--- src/rtl/ulpi_link.sv ---
`default_nettype none
// ============================================================================
//  Module   : ulpi_link
//  Purpose  : ULPI link-layer stage between the PHY pins and a UTMI-style byte
//             interface. Handles bus turnaround, RX data / RX CMD decode,
//             TX CMD + packet transmit with STP, and PHY register writes.
//             Runs entirely in the 60 MHz ULPI clock domain.
//  Options  : ULPI_REG_READ_EN adds PHY register reads
//             (reg_re / reg_rdata / reg_rvalid).
//  Ports    : clk_i/rst_i         clock, synchronous active-high reset
//             ulpi_*              PHY side (data in/out/oe, dir, nxt, stp)
//             tx_*                packet source (first byte is the PID)
//             rx_*, linestate     receive side and line state
//             reg_*               PHY register access
//  Revision : 1.0  initial release
// ============================================================================
module ulpi_link #(
    parameter int TXCMD_TIMEOUT = 255
) (
    input  logic       clk_i,
    input  logic       rst_i,
    input  logic [7:0] ulpi_data_i,
    output logic [7:0] ulpi_data_o,
    output logic       ulpi_data_oe,
    input  logic       ulpi_dir_i,
    input  logic       ulpi_nxt_i,
    output logic       ulpi_stp_o,
    input  logic [7:0] tx_data,
    input  logic       tx_valid,
    input  logic       tx_last,
    output logic       tx_ready,
    output logic       tx_abort,
    output logic [7:0] rx_data,
    output logic       rx_valid,
    output logic       rx_active,
    output logic       rx_error,
    output logic [1:0] linestate,
    input  logic [5:0] reg_addr,
    input  logic [7:0] reg_wdata,
    input  logic       reg_we,
    output logic       reg_done,
`ifdef ULPI_REG_READ_EN
    input  logic       reg_re,
    output logic [7:0] reg_rdata,
    output logic       reg_rvalid,
`endif
    output logic       reg_busy
);

    typedef enum logic [3:0] {
        IDLE        = 4'd0,
        TX_CMD      = 4'd1,
        TX_DATA     = 4'd2,
        TX_STP      = 4'd3,
        REG_CMD     = 4'd4,
        REG_DATA    = 4'd5,
        REG_STP     = 4'd6
`ifdef ULPI_REG_READ_EN
        ,
        REG_RD_CMD  = 4'd7,
        REG_RD_TA   = 4'd8,
        REG_RD_DATA = 4'd9,
        REG_RD_WAIT = 4'd10
`endif
    } state_t;

    state_t      r_state, w_next;
    logic        r_dir_q;
    logic [7:0]  r_cmd;
    logic [15:0] r_to_cnt;
    logic        r_reg_busy;
    logic [7:0]  r_rx_data;
    logic        r_rx_valid, r_rx_active, r_rx_error;
    logic [1:0]  r_linestate;

    logic        w_bus_free, w_is_cmd, w_timeout;
    logic [7:0]  w_data_o;
    logic        w_stp, w_tx_ready, w_tx_abort, w_reg_done;
    logic        w_start_tx, w_start_reg, w_start_rd, w_rd_capture;
    state_t      w_restart;

`ifdef ULPI_REG_READ_EN
    logic        r_reg_rd;      // pending access is a read
    logic [7:0]  r_reg_rdata;
    logic        r_reg_rvalid;
    assign w_restart = r_reg_rd ? REG_RD_CMD : REG_CMD;
    assign w_is_cmd  = (r_state == TX_CMD) || (r_state == REG_CMD) || (r_state == REG_RD_CMD);
`else
    assign w_restart = REG_CMD;
    assign w_is_cmd  = (r_state == TX_CMD) || (r_state == REG_CMD);
`endif

    // Link may drive only when DIR has been low for this and the previous cycle.
    assign w_bus_free = !ulpi_dir_i && !r_dir_q;

    assign w_timeout = (TXCMD_TIMEOUT != 0) && w_is_cmd && !ulpi_nxt_i &&
                       (r_to_cnt == 16'(TXCMD_TIMEOUT - 1));

    always_comb begin
        w_next       = r_state;
        w_data_o     = 8'h00;
        w_stp        = 1'b0;
        w_tx_ready   = 1'b0;
        w_tx_abort   = 1'b0;
        w_reg_done   = 1'b0;
        w_start_tx   = 1'b0;
        w_start_reg  = 1'b0;
        w_start_rd   = 1'b0;
        w_rd_capture = 1'b0;
        case (r_state)
            IDLE: begin
                if (w_bus_free) begin
                    // A register access interrupted by the PHY resumes first.
                    if (r_reg_busy) begin
                        w_next = w_restart;
                    end else if (tx_valid) begin
                        w_next     = TX_CMD;
                        w_start_tx = 1'b1;
                    end else if (reg_we) begin
                        w_next      = REG_CMD;
                        w_start_reg = 1'b1;
                    end
`ifdef ULPI_REG_READ_EN
                    else if (reg_re) begin
                        w_next     = REG_RD_CMD;
                        w_start_rd = 1'b1;
                    end
`endif
                end
            end
            TX_CMD: begin
                w_data_o = r_cmd;
                if (ulpi_dir_i) begin
                    w_tx_abort = 1'b1;
                    w_next     = IDLE;
                end else if (ulpi_nxt_i) begin
                    w_tx_ready = 1'b1;          // PID consumed into the TX CMD
                    w_next     = tx_last ? TX_STP : TX_DATA;
                end else if (w_timeout) begin
                    w_tx_abort = 1'b1;
                    w_next     = IDLE;
                end
            end
            TX_DATA: begin
                w_data_o = tx_data;
                if (ulpi_dir_i) begin
                    w_tx_abort = 1'b1;
                    w_next     = IDLE;
                end else begin
                    w_tx_ready = ulpi_nxt_i;
                    if (ulpi_nxt_i && tx_last) w_next = TX_STP;
                end
            end
            TX_STP: begin
                w_stp  = 1'b1;
                w_next = IDLE;
            end
            REG_CMD: begin
                w_data_o = r_cmd;
                if (ulpi_dir_i) begin
                    w_next = IDLE;
                end else if (ulpi_nxt_i) begin
                    w_next = REG_DATA;
                end else if (w_timeout) begin
                    w_reg_done = 1'b1;          // give up without writing
                    w_next     = IDLE;
                end
            end
            REG_DATA: begin
                w_data_o = reg_wdata;
                if (ulpi_dir_i)      w_next = IDLE;
                else if (ulpi_nxt_i) w_next = REG_STP;
            end
            REG_STP: begin
                w_stp      = 1'b1;
                w_reg_done = 1'b1;
                w_next     = IDLE;
            end
`ifdef ULPI_REG_READ_EN
            REG_RD_CMD: begin
                w_data_o = r_cmd;
                if (ulpi_dir_i) begin
                    w_next = IDLE;
                end else if (ulpi_nxt_i) begin
                    w_next = REG_RD_TA;
                end else if (w_timeout) begin
                    w_reg_done = 1'b1;
                    w_next     = IDLE;
                end
            end
            REG_RD_TA: begin
                if (ulpi_dir_i) w_next = REG_RD_DATA;
            end
            REG_RD_DATA: begin
                w_rd_capture = 1'b1;
                w_next       = REG_RD_WAIT;
            end
            REG_RD_WAIT: begin
                if (!ulpi_dir_i) w_next = IDLE;
            end
`endif
            default: w_next = IDLE;
        endcase
    end

    always_ff @(posedge clk_i) begin
        if (rst_i) begin
            r_state     <= IDLE;
            // Treat the bus as PHY-owned until DIR is seen low once, so the
            // data output enable stays low through and right after reset.
            r_dir_q     <= 1'b1;
            r_cmd       <= 8'h00;
            r_to_cnt    <= 16'd0;
            r_reg_busy  <= 1'b0;
            r_rx_data   <= 8'h00;
            r_rx_valid  <= 1'b0;
            r_rx_active <= 1'b0;
            r_rx_error  <= 1'b0;
            r_linestate <= 2'b00;
        end else begin
            r_state    <= w_next;
            r_dir_q    <= ulpi_dir_i;
            r_rx_valid <= 1'b0;

            if (w_start_tx)  r_cmd <= {4'h4, tx_data[3:0]};
            if (w_start_reg) r_cmd <= {2'b10, reg_addr};
            if (w_start_rd)  r_cmd <= {2'b11, reg_addr};

            if (w_start_reg || w_start_rd) r_reg_busy <= 1'b1;
            else if (reg_done)             r_reg_busy <= 1'b0;

            if (w_is_cmd && !ulpi_nxt_i) r_to_cnt <= r_to_cnt + 16'd1;
            else                         r_to_cnt <= 16'd0;

            if (ulpi_dir_i && r_dir_q) begin
                // Register-read data shares the bus with RX CMDs; keep it out.
                if (!w_rd_capture) begin
                    if (ulpi_nxt_i) begin
                        r_rx_data  <= ulpi_data_i;
                        r_rx_valid <= 1'b1;
                    end else begin
                        r_linestate <= ulpi_data_i[1:0];
                        case (ulpi_data_i[5:4])
                            2'b01: r_rx_active <= 1'b1;
                            2'b11: begin
                                r_rx_active <= 1'b1;
                                r_rx_error  <= 1'b1;
                            end
                            2'b00: begin
                                r_rx_active <= 1'b0;
                                r_rx_error  <= 1'b0;
                            end
                            default: ;
                        endcase
                    end
                end
            end else if (ulpi_dir_i && !r_dir_q) begin
                if (ulpi_nxt_i) r_rx_active <= 1'b1;
            end else if (!ulpi_dir_i && r_dir_q) begin
                r_rx_active <= 1'b0;
                r_rx_error  <= 1'b0;
            end
        end
    end

`ifdef ULPI_REG_READ_EN
    always_ff @(posedge clk_i) begin
        if (rst_i) begin
            r_reg_rd     <= 1'b0;
            r_reg_rdata  <= 8'h00;
            r_reg_rvalid <= 1'b0;
        end else begin
            r_reg_rvalid <= w_rd_capture;
            if (w_rd_capture) r_reg_rdata <= ulpi_data_i;
            if (w_start_reg)     r_reg_rd <= 1'b0;
            else if (w_start_rd) r_reg_rd <= 1'b1;
        end
    end
    assign reg_rdata  = r_reg_rdata;
    assign reg_rvalid = r_reg_rvalid;
    assign reg_done   = w_reg_done | r_reg_rvalid;
`else
    assign reg_done   = w_reg_done;
`endif

    assign ulpi_data_o  = w_data_o;
    assign ulpi_data_oe = w_bus_free;
    assign ulpi_stp_o   = w_stp;
    assign tx_ready     = w_tx_ready;
    assign tx_abort     = w_tx_abort;
    assign rx_data      = r_rx_data;
    assign rx_valid     = r_rx_valid;
    assign rx_active    = r_rx_active;
    assign rx_error     = r_rx_error;
    assign linestate    = r_linestate;
    assign reg_busy     = r_reg_busy;

endmodule
`default_nettype wire
--- config.mk ---
export PLATFORM = asap7
export DESIGN_NAME = ulpi_link
export DESIGN_NICKNAME = d
export VERILOG_FILES = /design/src/rtl/ulpi_link.sv
export SDC_FILE = /design/constraint.sdc
export NUM_CORES = 1
export LEC_CHECK = 0
export BUFFER_PORTS_ARGS = -buffer_cell BUFx2_ASAP7_75t_R
export CELL_PAD_IN_SITES_DETAIL_PLACEMENT = 1
export CELL_PAD_IN_SITES_GLOBAL_PLACEMENT = 1
export CORE_UTILIZATION = 39
export CORNER = WC
export CTS_CLUSTER_SIZE = 16
export DETAILED_ROUTE_END_ITERATION = 8
export PLACE_DENSITY_LB_ADDON = 0.1
export SETUP_SLACK_MARGIN = 2.0
export SYNTH_ARGS = -nofsm -noshare
export SYNTH_HDL_FRONTEND = slang
export SYNTH_SLANG_ARGS = --single-unit
--- constraint.sdc ---
# times in ps, capacitances in fF
create_clock -name clk_i -period 830 [get_ports clk_i]
set_input_delay 207.5 -clock clk_i [delete_from_list [all_inputs] [get_ports clk_i]]
set_output_delay 207.5 -clock clk_i [all_outputs]
set_load 1 [all_outputs]
==> results of run 1 <==
==> power by group <==
| group | switching (W) | internal, W |
|---|---|---|
| combinational | 0.0000272 | 0.0000283 |
| sequential | 0.00000752 | 0.0000524 |
| clock | 0.0000158 | 0.0000156 |
==> synth_stat cells <==
cell type,number
DFFHQNx1,42
INVx1,37
NAND2x1,28
BUFx2,27
AND3x1,21
AO22x1,21
AND2x2,17
AO21x1,15
OR3x1,15
OA211x2,14
NOR2x1,13
OA21x2,11
OR2x2,9
AND4x1,6
OAI21x1,4
OR4x1,3
AND5x1,2
AO32x1,2
XOR2x2,2
AND3x2,1
AOI211x1,1
AOI21x1,1
NAND3x1,1
NOR3x1,1
XNOR2x2,1
==> state kept, by name (all words and copies together), names as in the netlist <==
name and cells:
r_to_cnt 16, r_cmd 8, rx_data 8, r_state 3, linestate 2, r_dir_q 1
reg_busy 1, rx_active 1, rx_error 1, rx_valid 1
==> cells by family after synthesis <==
kind of cell | count (synthesis) | synth area share
buffers and inverters | 64 | 0.103
AOI/OAI and AO/OA | 69 | 0.225
xor gates and xnor gates | 3 | 0.0139
DFF | 42 | 0.353
and+or+nand+nor | 117 | 0.305
==> critical path: stages (launching register included) <==
cell and delay, ps:
DFFHQNx1 170, XNOR2x2 88, INVx1 16, AND3x1 36, AO21x1 31, AO22x1 36
AND2x2 30, BUFx2 28
==> path summary, 6_finish.rpt <==
| kind | cells after the start | endpoint | startpoint |
|---|---|---|---|
| worst min register to register | 1 | rx_error | rx_error |
| worst max-delay path | 7 | tx_abort | r_state[0] |
| worst min-delay path | 1 | rx_error | rx_error |
| worst max register to register | 6 | r_to_cnt[14] | r_to_cnt[0] |
==> per-stage QoR <==
| stage | total power [W] | hold WS [ps] | cells | utilization |
|---|---|---|---|---|
| CTS | 0.000149 | 78.7 | 408 | 0.468 |
| floorplan | 0.000108 | 76.0 | 295 | - |
| global placement | 0.000118 | 79.1 | 400 | 0.457 |
| finish | 0.000147 | 77.5 | 408 | 0.468 |
| detailed placement | 0.000118 | 79.5 | 400 | 0.457 |
| global route | 0.000154 | 81.6 | 408 | 0.468 |
==> placed cells by master, fill, tap and decap left out, drive strengths merged <==
cell and count:
NAND2 28, OR3 15, AND3 22, DFFHQN 42, NOR3 1, AND5 2, AOI21 1, NAND3 1
AO21 15, OA21 11, OR2 9, INV 38, AND4 6, XOR2 2, BUF 71, NOR2 13
OR4 3, OA211 14, AOI211 1, OAI21 4, AND2 17, XNOR2 1, AO32 2, AO22 21
==> area by class of cell <==
type	count	area, um^2	share of cell area
clock inverter	1	0.0729	0.00181
sequential	42	12.2	0.304
tap	68	1.98	0.0492
clock buffer	7	0.875	0.0217
multi-input combinational	189	18.9	0.468
inverter	37	1.62	0.0401
timing repair buffer	64	4.67	0.116
==> routing by layer <==
metal | global-route usage | vias up
M1 | - | 1080
M4 | 0.0225 | 32
M7 | 0 | -
M3 | 0.129 | 96
M2 | 0.170 | 1366
M6 | 0 | 0
M5 | 0.0227 | 0
==> metrics.md, run 1 <==
| Metric | Value |
|---|---|
| Ys Warns | `1` |
| Antenna fix cells | `0` |
| Rel. slew slack | `0.267` |
| Pre-CTS setup slack | `173 ps` |
| Vias in the first global route | `2627` |
| GPL Wtd Cong | `0.545` |
| # IOs | `64` |
| Hold_buf cts | `0` |
| Worst vdd ir | `1240 uV` |
| Period minus WS final | `725 ps` |
| Finished Cell Area | `40.3 um^2` |
| Die H | `11.4 um` |
| Fill cells | `629` |
| Critical Path AT | `518 ps` |
| Routed length on M4 | `43 um` |
| Hpwl dp | `546 um` |
| Fmax | `1380 MHz` |
| Power per Cell Area | `3650 mW/mm^2` |
| Status | `finished clean` |
| DR vias | `2574` |
| Via density | `6.31` |
| Clock buffer depth | `2` |
| Initial DRC count | `61` |
| Avg WL per Cell | `1.82 um` |
| Initial Util | `0.402` |
| Clk Latency, worst-skew pair | `81 ps` |
| CORE AREA | `86.3 um^2` |
| Final setup viols | `0` |
| Setup Buffers After CTS | `0` |
| DP Area | `39.4 um^2` |
| Routed Antenna Nets | `0` |
| CP max FO | `17` |
| Hold Path Class | `flop to flop` |
| CP startpoint kind | `flop` |
| Least-Margin Pin Slew | `234 ps` |
| Post-Syn Instances | `295` |
| CTS tree | `done` |
| Largest net degree at the start of global routing | `20` |
| Syn-to-layout area delta | `16.2%` |
| CP Class | `flop to primary output` |
| CTS Buf Count | `5` |
| Nets | `376` |
| Die width | `11.4 um` |
| Worst Setup Slack, final | `105 ps` |
| Leak Pwr | `511 nW` |
| Top cells by area, synth | `DFFHQNx1, AO22x1, NAND2x1` |
| Clk_skew | `7.23 ps` |
| DR top layer | `M5` |
| RSZ-0062 raised after global routing | `false` |
| Final period util | `0.874` |
| Avg Cell Area, Syn | `0.118 um^2` |
| Clock transition at path regs | `61 ps` |
| Max-slew violation count | `0` |
| Setup crit end kind | `primary output` |
| DRC | `0` |
| H-tree Lvls | `2` |
| Post-synthesis cell area | `34.7 um^2` |
| Fraction of layout cells with a size suffix above 1 | `0.374` |
| R2R Setup Slk | `304 ps` |
| Max Cap Viol | `0` |
| WL M2 | `349 um` |
| Final wirelength | `743 um` |
| Hold Vio Cnt, Final | `0` |
| Root Driver | `BUFx2` |
| Syn_nets | `332` |
| Global-route wire length before repair | `1.22 mm` |
| Post-cts resize count | `0` |
| First-pass detailed-route iteration total | `4` |
| Synth unique cells | `25` |
| Worst Path Required | `623 ps` |
| Post-synthesis sequential area ratio | `0.353` |
| Clock sinks | `42` |
| Grt ovf | `0` |
| Row cnt | `34` |
| GRT Overall Usage | `0.0703` |
| M3 WL post-DR | `324 um` |
| Die ar. | `131 um^2` |
| Synthesized flop and latch total | `42` |
| Yosys top cell area share | `0.353` |
| Post-synth top area cell | `DFFHQNx1` |
| Setup TNS | `0 ps` |
| IO buf count | `63` |
Note: power is estimated with default switching activity, not from simulation.
==> inputs of run 2 (changes only) <==
--- a/config.mk
+++ b/config.mk
@@ -5,14 +5,14 @@
 export SDC_FILE = /design/constraint.sdc
 export NUM_CORES = 1
 export LEC_CHECK = 0
-export BUFFER_PORTS_ARGS = -buffer_cell BUFx2_ASAP7_75t_R
 export CELL_PAD_IN_SITES_DETAIL_PLACEMENT = 1
 export CELL_PAD_IN_SITES_GLOBAL_PLACEMENT = 1
 export CORE_UTILIZATION = 39
 export CORNER = WC
 export CTS_CLUSTER_SIZE = 16
 export DETAILED_ROUTE_END_ITERATION = 8
-export PLACE_DENSITY_LB_ADDON = 0.1
+export DONT_BUFFER_PORTS = 1
+export PLACE_DENSITY = 0.65
 export SETUP_SLACK_MARGIN = 2.0
 export SYNTH_ARGS = -nofsm -noshare
 export SYNTH_HDL_FRONTEND = slang
==> metrics.md, run 2 (synthesis gave the netlist of run 1 again) <==
| Metric | Value |
|---|---|
| Status | `finished clean` |
| Via density | `6.92 (+9.8%)` |
| Max Cap Viol | `0 (unchanged)` |
| RSZ-0062 raised after global routing | `false` |
| DR top layer | `M5` |
| Finished Cell Area | `35.8 um^2 (-11%)` |
| M3 WL post-DR | `292 um (-9.9%)` |
| Setup Buffers After CTS | `0 (unchanged)` |
| Clk Latency, worst-skew pair | `82 ps (about the same)` |
| Period minus WS final | `679 ps (-46.4 ps)` |
| H-tree Lvls | `2 (unchanged)` |
| Syn-to-layout area delta | `2.98%` |
| Antenna fix cells | `0 (unchanged)` |
| GPL Wtd Cong | `0.545 (about the same)` |
| First-pass detailed-route iteration total | `4 (unchanged)` |
| # IOs | `64 (unchanged)` |
| Hold Path Class | `flop to flop` |
| Fraction of layout cells with a size suffix above 1 | `0.231 (-0.142)` |
| Clock sinks | `42 (unchanged)` |
| Post-cts resize count | `0 (unchanged)` |
| Row cnt | `34 (unchanged)` |
| Leak Pwr | `427 nW (-16%)` |
| Critical Path AT | `471 ps (-46 ps)` |
| Max FFs per register | `16 (unchanged)` |
| Clk_skew | `8.32 ps (+1.09 ps)` |
| DR vias | `2389 (-7.2%)` |
| WL M2 | `308 um (-12%)` |
| CP Class | `flop to primary output` |
| Setup crit end kind | `primary output` |
| Fill cells | `543 (-14%)` |
| GRT Overall Usage | `0.0651 (-0.00520)` |
| CTS Buf Count | `5 (unchanged)` |
| Worst vdd ir | `934 uV (-25%)` |
| Final wirelength | `711 um (-4.3%)` |
| Power per Cell Area | `3900 mW/mm^2 (+6.9%)` |
| CP startpoint kind | `flop` |
| Routed Antenna Nets | `0 (unchanged)` |
| Root Driver | `BUFx2` |
| Largest net degree at the start of global routing | `20 (unchanged)` |
| CP max FO | `16 (-1)` |
| DRC | `0 (unchanged)` |
| Die H | `11.4 um (unchanged)` |
| Most frequent cells in the layout | `DFFHQNx1, INVx1, NAND2x1, AO22x1, AND3x1` |
| Most common cell after layout, fill and taps aside | `DFFHQNx1` |
| Global-route wire length before repair | `1.12 mm (-8.5%)` |
| Hold Vio Cnt, Final | `0 (unchanged)` |
| CTS tree | `done` |
| Least-Margin Pin Slew | `237 ps (+2.90 ps)` |
| CORE AREA | `86.3 um^2 (unchanged)` |
| Rel. slew slack | `0.258 (-0.00905)` |
| Clock buffer depth | `2 (unchanged)` |
| DP Area | `34.8 um^2 (-12%)` |
| Final setup viols | `0 (unchanged)` |
| Setup TNS | `0 ps (unchanged)` |
| Nets | `313 (-17%)` |
| Vias in the first global route | `2319 (-12%)` |
| Initial DRC count | `67 (+9.8%)` |
| Clock transition at path regs | `64 ps (+3 ps)` |
| Max-slew violation count | `0 (unchanged)` |
| IO buf count | `0 (-100%)` |
| Initial Util | `0.402 (unchanged)` |
| Die width | `11.4 um (unchanged)` |
| Fmax | `1470 MHz (+6.8%)` |
| Die ar. | `131 um^2 (unchanged)` |
| Worst Path Required | `623 ps (about the same)` |
| Reg with most FFs | `r_to_cnt` |
| Final period util | `0.818 (-0.0559)` |
| Grt ovf | `0 (unchanged)` |
| Hpwl dp | `527 um (-3.5%)` |
| Avg WL per Cell | `2.06 um (+13%)` |
| Routed length on M4 | `73 um (+70%)` |
| Hold_buf cts | `0 (unchanged)` |
## run 2: cell types whose count changed in the layout (fill, tap and decap cells not counted), sizes merged
| cell | before | now |
|---|---|---|
| BUF | 71 | 8 |
## run 2: path summary, 6_finish.rpt
kind / startpoint / endpoint / slack, ps / depth (start not counted)
min: rx_error / rx_error / 78 / 1
max reg2reg: r_to_cnt[0] / r_to_cnt[14] / 299 / 6
max: r_state[2] / tx_abort / 151 / 6
min reg2reg: rx_error / rx_error / 78 / 1
## run 2: cell type report
cell class / instances / area (um^2) / share of cell area
multi-input combinational: 189 / 18.9 / 0.528
sequential: 42 / 12.2 / 0.343
tap: 68 / 1.98 / 0.0555
inverter: 37 / 1.62 / 0.0453
clock buffer: 7 / 0.875 / 0.0245
clock inverter: 1 / 0.0729 / 0.00204
timing repair buffer: 1 / 0.0729 / 0.00204
## run 2: metal layers
layer	global-route usage	vias to the layer above
M7	0	-
M6	0	0
M5	0.0261	0
M4	0.0325	42
M3	0.110	125
M2	0.154	1268
M1	-	954
## run 2: report_power, final
group          total (W)  internal [W]  switching (W)
sequential     0.0000587     0.0000524     0.00000620
clock          0.0000318     0.0000156      0.0000161
combinational  0.0000491     0.0000233      0.0000255
total           0.000140     0.0000913      0.0000479
## run 2: per-stage QoR
stage	utilization	hold WS [ps]	std cells	total power (W)	worst slack [ps]
finish	0.414	78.1	345	0.000140	151
global route	0.414	79.2	345	0.000145	126
CTS	0.414	78.6	345	0.000141	145
global placement	0.403	78.5	337	0.000110	251
detailed placement	0.403	79.9	337	0.000110	251
floorplan	-	76.0	295	0.000108	218
## run 2: critical path, cell delays in order, from the launching register on
cell      delay (ps)
DFFHQNx1         155
XNOR2x2           88
INVx1             16
AND3x1            35
AO21x1            31
AO22x1            34
AND2x2            32
